==> src/rtl/axi_4_slave_burst_ctrl.sv <==
// AXI4 slave burst controller: accepts one read or write burst at a time,
// generates FIXED/INCR/WRAP beat addresses and drives a req/ack memory port.
module axi_4_slave_burst_ctrl #(
   parameter int unsigned ADDR_WIDTH = 32,
   parameter int unsigned DATA_WIDTH = 32,
   parameter int unsigned ID_WIDTH   = 4
) (
   input  logic                    clk,
   input  logic                    reset,
   input  logic                    m_arvalid,
   input  logic [ADDR_WIDTH-1:0]   m_araddr,
   input  logic [7:0]              m_arlen,
   input  logic [2:0]              m_arsize,
   input  logic [1:0]              m_arburst,
   input  logic [ID_WIDTH-1:0]     m_arid,
   output logic                    s_arready,
   output logic                    s_rvalid,
   output logic [DATA_WIDTH-1:0]   s_rdata,
   output logic [ID_WIDTH-1:0]     s_rid,
   output logic [1:0]              s_rresp,
   output logic                    s_rlast,
   input  logic                    m_rready,
   input  logic                    m_awvalid,
   input  logic [ADDR_WIDTH-1:0]   m_awaddr,
   input  logic [7:0]              m_awlen,
   input  logic [2:0]              m_awsize,
   input  logic [1:0]              m_awburst,
   input  logic [ID_WIDTH-1:0]     m_awid,
   output logic                    s_awready,
   input  logic                    m_wvalid,
   input  logic [DATA_WIDTH-1:0]   m_wdata,
   input  logic [DATA_WIDTH/8-1:0] m_wstrb,
   input  logic                    m_wlast,
   output logic                    s_wready,
   output logic                    s_bvalid,
   output logic [ID_WIDTH-1:0]     s_bid,
   output logic [1:0]              s_bresp,
   input  logic                    m_bready,
   output logic                    mem_req,
   output logic                    mem_we,
   output logic [ADDR_WIDTH-1:0]   mem_addr,
   output logic [DATA_WIDTH-1:0]   mem_wdata,
   output logic [DATA_WIDTH/8-1:0] mem_wstrb,
   input  logic [DATA_WIDTH-1:0]   mem_rdata,
   input  logic                    mem_ack
);

   localparam int unsigned STRB_WIDTH = DATA_WIDTH / 8;
   localparam int unsigned MAX_SIZE   = $clog2(STRB_WIDTH);
   localparam logic [1:0]  BURST_INCR = 2'b01;
   localparam logic [1:0]  BURST_WRAP = 2'b10;
   localparam logic [1:0]  RESP_OKAY  = 2'b00;
   localparam logic [1:0]  RESP_SLV   = 2'b10;

   typedef enum logic [2:0] {IDLE, RD_MEM, RD_RESP, WR_DATA, WR_MEM, WR_RESP} state_t;

   typedef struct packed {
      logic [ADDR_WIDTH-1:0] addr;
      logic [7:0]            len;
      logic [2:0]            size;
      logic [1:0]            burst;
      logic [ID_WIDTH-1:0]   id;
   } burst_t;

   state_t                state_q, state_d;
   burst_t                cur_q, req_c;
   logic [7:0]            beat_q;
   logic                  err_acc_q, err_wlast_q, wr_prio_q;
   logic [DATA_WIDTH-1:0] rdata_q, wdata_q;
   logic [STRB_WIDTH-1:0] wstrb_q;
   logic                  ar_grant, aw_grant, req_err_c, last_c;
   logic [ADDR_WIDTH-1:0] step_c, wmask_c, next_addr_c;

   function automatic logic burst_err(input burst_t b);
      logic [ADDR_WIDTH-1:0] step_m1;
      step_m1   = (ADDR_WIDTH'(1) << b.size) - ADDR_WIDTH'(1);
      burst_err = (b.burst == 2'b11) || (32'(b.size) > MAX_SIZE) ||
                  ((b.burst == BURST_WRAP) && !(b.len inside {8'd1, 8'd3, 8'd7, 8'd15})) ||
                  ((b.burst == BURST_WRAP) && ((b.addr & step_m1) != '0));
   endfunction

   // Round-robin arbitration; wr_prio_q is set after a read grant
   always_comb begin
      ar_grant = 1'b0;
      aw_grant = 1'b0;
      if (!reset && state_q == IDLE) begin
         ar_grant = m_arvalid && (!m_awvalid || !wr_prio_q);
         aw_grant = m_awvalid && (!m_arvalid || wr_prio_q);
      end
   end

   assign s_arready = ar_grant;
   assign s_awready = aw_grant;

   always_comb begin
      req_c = '0;
      if (ar_grant) req_c = '{addr: m_araddr, len: m_arlen, size: m_arsize, burst: m_arburst, id: m_arid};
      else          req_c = '{addr: m_awaddr, len: m_awlen, size: m_awsize, burst: m_awburst, id: m_awid};
      req_err_c = burst_err(req_c);
   end

   assign last_c = (beat_q == cur_q.len);

   // Beat address generator
   always_comb begin
      step_c      = ADDR_WIDTH'(1) << cur_q.size;
      wmask_c     = ((ADDR_WIDTH'(cur_q.len) + ADDR_WIDTH'(1)) << cur_q.size) - ADDR_WIDTH'(1);
      next_addr_c = cur_q.addr;
      if (cur_q.burst == BURST_INCR)
         next_addr_c = (cur_q.addr & ~(step_c - ADDR_WIDTH'(1))) + step_c;
      else if (cur_q.burst == BURST_WRAP)
         next_addr_c = (cur_q.addr & ~wmask_c) | ((cur_q.addr + step_c) & wmask_c);
   end

   always_ff @(posedge clk) begin
      if (reset) state_q <= IDLE;
      else       state_q <= state_d;
   end

   always_comb begin
      state_d = state_q;
      case (state_q)
         IDLE: begin
            if (ar_grant)      state_d = req_err_c ? RD_RESP : RD_MEM;
            else if (aw_grant) state_d = WR_DATA;
         end
         RD_MEM:  if (mem_ack) state_d = RD_RESP;
         RD_RESP: begin
            if (m_rready) begin
               if (last_c)         state_d = IDLE;
               else if (!err_acc_q) state_d = RD_MEM;
            end
         end
         WR_DATA: begin
            if (m_wvalid) begin
               if (!err_acc_q) state_d = WR_MEM;
               else if (last_c) state_d = WR_RESP;
            end
         end
         WR_MEM:  if (mem_ack) state_d = last_c ? WR_RESP : WR_DATA;
         WR_RESP: if (m_bready) state_d = IDLE;
         default: state_d = IDLE;
      endcase
   end

   always_comb begin
      mem_req  = 1'b0;
      mem_we   = 1'b0;
      s_rvalid = 1'b0;
      s_rdata  = '0;
      s_rid    = '0;
      s_rresp  = RESP_OKAY;
      s_rlast  = 1'b0;
      s_wready = 1'b0;
      s_bvalid = 1'b0;
      s_bid    = '0;
      s_bresp  = RESP_OKAY;
      case (state_q)
         RD_MEM:  mem_req = 1'b1;
         RD_RESP: begin
            s_rvalid = 1'b1;
            s_rdata  = rdata_q;
            s_rid    = cur_q.id;
            s_rresp  = err_acc_q ? RESP_SLV : RESP_OKAY;
            s_rlast  = last_c;
         end
         WR_DATA: s_wready = 1'b1;
         WR_MEM: begin
            mem_req = 1'b1;
            mem_we  = 1'b1;
         end
         WR_RESP: begin
            s_bvalid = 1'b1;
            s_bid    = cur_q.id;
            s_bresp  = (err_acc_q || err_wlast_q) ? RESP_SLV : RESP_OKAY;
         end
         default: ;
      endcase
   end

   assign mem_addr  = cur_q.addr;
   assign mem_wdata = wdata_q;
   assign mem_wstrb = wstrb_q;

   // Burst context, beat counter and data holding registers
   always_ff @(posedge clk) begin
      if (reset) begin
         cur_q       <= '0;
         beat_q      <= '0;
         err_acc_q   <= 1'b0;
         err_wlast_q <= 1'b0;
         wr_prio_q   <= 1'b0;
         rdata_q     <= '0;
         wdata_q     <= '0;
         wstrb_q     <= '0;
      end else begin
         case (state_q)
            IDLE: begin
               if (ar_grant || aw_grant) begin
                  cur_q       <= req_c;
                  beat_q      <= '0;
                  err_acc_q   <= req_err_c;
                  err_wlast_q <= 1'b0;
                  wr_prio_q   <= ar_grant;
                  rdata_q     <= '0;
               end
            end
            RD_MEM: if (mem_ack) rdata_q <= mem_rdata;
            RD_RESP: begin
               if (m_rready && !last_c) begin
                  beat_q     <= beat_q + 8'd1;
                  cur_q.addr <= next_addr_c;
               end
            end
            WR_DATA: begin
               if (m_wvalid) begin
                  if (!err_acc_q) begin
                     wdata_q <= m_wdata;
                     wstrb_q <= m_wstrb;
                  end
                  if (m_wlast != last_c) err_wlast_q <= 1'b1;
                  if (err_acc_q && !last_c) begin
                     beat_q     <= beat_q + 8'd1;
                     cur_q.addr <= next_addr_c;
                  end
               end
            end
            WR_MEM: begin
               if (mem_ack && !last_c) begin
                  beat_q     <= beat_q + 8'd1;
                  cur_q.addr <= next_addr_c;
               end
            end
            default: ;
         endcase
      end
   end

endmodule
==> config.mk <==
export PLATFORM = asap7
export DESIGN_NAME = axi_4_slave_burst_ctrl
export DESIGN_NICKNAME = d
export VERILOG_FILES = /design/src/rtl/axi_4_slave_burst_ctrl.sv
export SDC_FILE = /design/constraint.sdc
export NUM_CORES = 1
export LEC_CHECK = 0
export BUFFER_PORTS_ARGS = -buffer_cell BUFx2_ASAP7_75t_R
export CAP_MARGIN = 20
export CORE_MARGIN = 2
export CORE_UTILIZATION = 55
export CORNER = TC
export CTS_BUF_LIST = BUFx16f_ASAP7_75t_R
export DETAILED_ROUTE_END_ITERATION = 7
export HOLD_SLACK_MARGIN = 5.0
export PLACE_DENSITY = 0.87
export SLEW_MARGIN = 20
export SYNTH_ARGS = -nofsm -noshare
export SYNTH_HDL_FRONTEND = slang
export SYNTH_SLANG_ARGS = --single-unit
==> constraint.sdc <==
# times in ps, capacitances in fF
create_clock -name clk -period 680 [get_ports clk]
set_input_delay 34 -clock clk [delete_from_list [all_inputs] [get_ports clk]]
set_output_delay 34 -clock clk [all_outputs]
set_load 2 [all_outputs]
==> results.md <==
- The synthesized netlist contains 37 unique library cells.
- The run finished with clean final reports.
- Synthesis handed over a netlist of 1183 instances.
- The ratio of cells with drive above 1 in the final layout is 0.464.
- Across every metal layer, demand over resource in global routing totals 0.111.
- After detailed routing, the average wire length per cell comes to 2.45 µm.
- The first-iteration detailed-routing DRC count is 317.
- Detailed routing inserted a total of 12000 vias.
- For the worst-skew pair, the clock arrives at the later sink with an insertion delay of 61 ps.
- Row generation in the floorplan step produced 57 rows.
- The cell area that synthesis handed to floorplanning was 137 µm².
- After detailed routing, the total wire length is 3770 µm.
- The biggest fanout along the worst timing path is 18.
- The number of H-tree branching levels is 4.
- The commonest cells after synthesis are DFFHQNx1, BUFx2, AO21x1.
- Data on the critical path is required at its endpoint by 721 ps.
- The total DRC errors in the routed layout is 0.
- For the final database, setup skew stands at 6.26 ps.
- Buffers added to address setup during post-CTS repair amount to 0.
- The mean post-synth cell area is 0.116 µm².
- The floorplan step defined a die boundary enclosing 392 µm².
- No sink is reached through more buffers than the 2 on the longest clock path.
- The portion of the clock cycle consumed by the worst path in the final layout is 0.824.
- Global routing finished with a remaining overflow of 0.
- The share of synthesized flip-flops with an asynchronous set or reset is 0.
- The count of TritonRoute iterations in the first routing pass is 4.
- The final antenna-violating net count is 0.
- The sequential cell area fraction in the yosys report is 0.279.
- Of the total power, registers draw 0.281.
- The die is 19.8 µm tall.
- After detailed routing, the number of vias per cell comes to 7.75.
- The number of placed cells counting well taps is 1475.
- Summed over all cells, the static leakage comes to 156 nW.
- The final instance area is 165 µm².
- Setup repair after global routing left no endpoint under its margin.
- For this run, the number of Yosys warnings is 1.
- The total setup violations reported at the end of the flow is 0.
- The number of antenna cells inserted is 0.
- The die is 19.8 µm wide.
- The count of final hold-check violations was 0.
- The final-layout fill cell count is 1232.
- The cell type contributing the most total cell area after synthesis is DFFHQNx1.
- Static timing analysis puts the maximum clock frequency at 1780 MHz.
- The most common flop cell mapped by yosys is DFFHQNx1.
- The worst pin sits at a relative slew slack of 0.263.
- For this design the total switching power over the nets is 0.000485 W.
- The tool flagged a number of max-cap violations equal to 0.
- The root buffer selected by CTS is BUFx16f.
- The arrival time of the worst setup path is 601 ps.
- The final critical path time including I/O delays and setup is 561 ps.
- The final sum of negative setup slack is 0 ps.
- Entering global routing, the biggest net connects 110 pins.
- The global-route wire length before repair is 5610 µm.
- The area share of the largest cell type after synthesis is 0.279.
- The clock network power share is 0.264.
- The number of global-route vias before repair was 10600.
- Yosys attributes the largest share of cell area to DFFHQNx1, AO21x1, BUFx2.
- The area after detailed placement is 153 µm².
- The sum of net half-perimeters after detailed placement is 2800 µm.
- In this run the power density over the cells is 7400 nW/µm².
- For this configuration, the core starts out at a cell density of 0.567.
- The total number of clock tree sinks is 131.
- The count of placed standard cells in the final layout, fillers left out is 1543.
- The quantity of I/O buffers inserted on ports is 292.
- TritonCTS built the clock tree.
- The total area inside the core boundary comes to 242 µm².
- The cell with the most instances after synthesis is DFFHQNx1.
- The critical path is of the register to register type.
- STA classifies the critical path endpoint as a register.
- The actual slew at the worst max-slew pin is 236 ps.
- The number of gates resized after CTS was 0.
- The clock transition at the registers of the reported paths is 13 ps.
- The internal power component is 0.000738 W.
- The maximum vdd ir drop is 3.85 mV.
- Synthesis inferred 131 register bits.
- The final number of max-transition violations came to 0.
- For this design the top-level I/O count stands at 295.
- The relative contribution of combinational cells to total power is 0.455.
- The critical path launch point type is a register.
- The worst hold path belongs to the class input port to register.
- In the final design database the tool counted 1591 nets.
- The switching share of power is 0.397.
- The synthesis-to-finish area growth is 20.5%.
- The number of clock buffers inserted by TritonCTS is 17.
- The placer's final routability congestion estimate is 0.590.
## cells in the final DEF, fill, tap and decap left out, types with 7 or more instances in the layout
cell / netlist / routed
OA211x2: 73 / 73
OA21x2: 66 / 66
OAI21x1: 21 / 21
NOR3x1: 7 / 7
NOR2x1: 95 / 95
INVx1: 97 / 96
NAND2x1: 91 / 91
AND4x1: 12 / 12
XNOR2x2: 26 / 26
AO21x1: 102 / 101
XOR2x2: 7 / 7
BUFx3: 8 / 10
OR3x1: 37 / 37
OR2x2: 23 / 23
BUFx2: 117 / 324
AO32x1: 18 / 18
AO221x1: 13 / 13
AND2x2: 81 / 81
BUFx16f: 0 / 19
DFFHQNx1: 131 / 131
AOI21x1: 27 / 27
OR4x1: 24 / 24
AND3x1: 56 / 56
AOI211x1: 12 / 12
## cell families after synthesis
| group | Yosys count | share of synthesized area |
|---|---|---|
| buffers and inverters | 227 | 0.102 |
| other | 1 | 0.000319 |
| and+or+nand+nor | 436 | 0.288 |
| DFF | 131 | 0.279 |
| AOI/OAI and AO/OA | 355 | 0.292 |
| xor gates and xnor gates | 33 | 0.0386 |
## per-layer routing
layer  up-vias  global-route usage  routed length [µm]  share of wire
M4         237              0.0302                 418           0.11
M5           0              0.0573                 339          0.090
M2        6228               0.232                1220           0.32
M6           0                   0                   0              0
M3         963               0.220                1790           0.47
M1        4527                   -                   -              -
M7           -                   0                   0              0
## state kept, by name, summed over array words and instances (netlist names)
signal       count
beat_q           8
rdata_q         32
err_acc_q        1
wr_prio_q        1
mem_wdata       32
cur_q           17
mem_wstrb        4
state_q          3
err_wlast_q      1
mem_addr        32
## path summary, 6_finish.rpt
| check | slack [ps] | cells past startpoint | from | endpoint |
|---|---|---|---|---|
| worst max-delay path | 119 | 10 | cur_q[8]$_SDFFE_PP0P_ | mem_addr[28]$_SDFFE_PP0P_ |
| worst min-delay path | 8 | 2 | m_wdata[26] | mem_wdata[26]$_SDFFE_PP0P_ |
| worst max register to register | 119 | 10 | cur_q[8]$_SDFFE_PP0P_ | mem_addr[28]$_SDFFE_PP0P_ |
| worst min register to register | 59 | 1 | beat_q[6]$_SDFFE_PP0P_ | beat_q[6]$_SDFFE_PP0P_ |
## timing repair
item / CTS / global route
endpoints found under the hold margin: 27 / 5
hold buffers: 27 / 5
endpoints found under the setup margin: 0 / 0
## power groups by stage
stage                     Sequential (W)  Combinational (W)  Clock, W
after floorplan                 0.000330           0.000501         0
after global placement          0.000349           0.000541         0
after detailed placement        0.000350           0.000545         0
after CTS                       0.000343           0.000550  0.000324
after global routing            0.000347           0.000580  0.000331
final                           0.000344           0.000556  0.000323
## through the flow
stage,hold slack [ps],setup WS (ps),total power (W),utilization
floorplan,52.3,227,0.000830,-
global placement,59.3,142,0.000890,0.634
detailed placement,58.7,135,0.000894,0.634
CTS,5.08,129,0.00122,0.678
global route,5.56,105,0.00126,0.683
finish,7.78,119,0.00122,0.683
## worst max-delay path, cell delays in order, from the launching register on
cell      delay [ps]
DFFHQNx1         108
INVx2             55
OR4x1             53
AO31x2            28
OA22x2            33
OR5x1             73
OR4x1             68
OR4x1             48
OR3x1             31
AO21x1            23
AOI21x1           13
## final cells by class
class                   instances  area [µm²]  share of cell area
clock inverters                15        3.06              0.0185
tie cells                       2      0.0875            0.000529
clock buffers                  17        5.45              0.0330
repair buffers                340        25.7               0.156
multi-input cells             824        84.9               0.514
well taps                     114        3.32              0.0201
flip-flops and latches        131        38.2               0.231
inverters                     100        4.45              0.0269
Note: power is estimated with default switching activity, not from simulation.
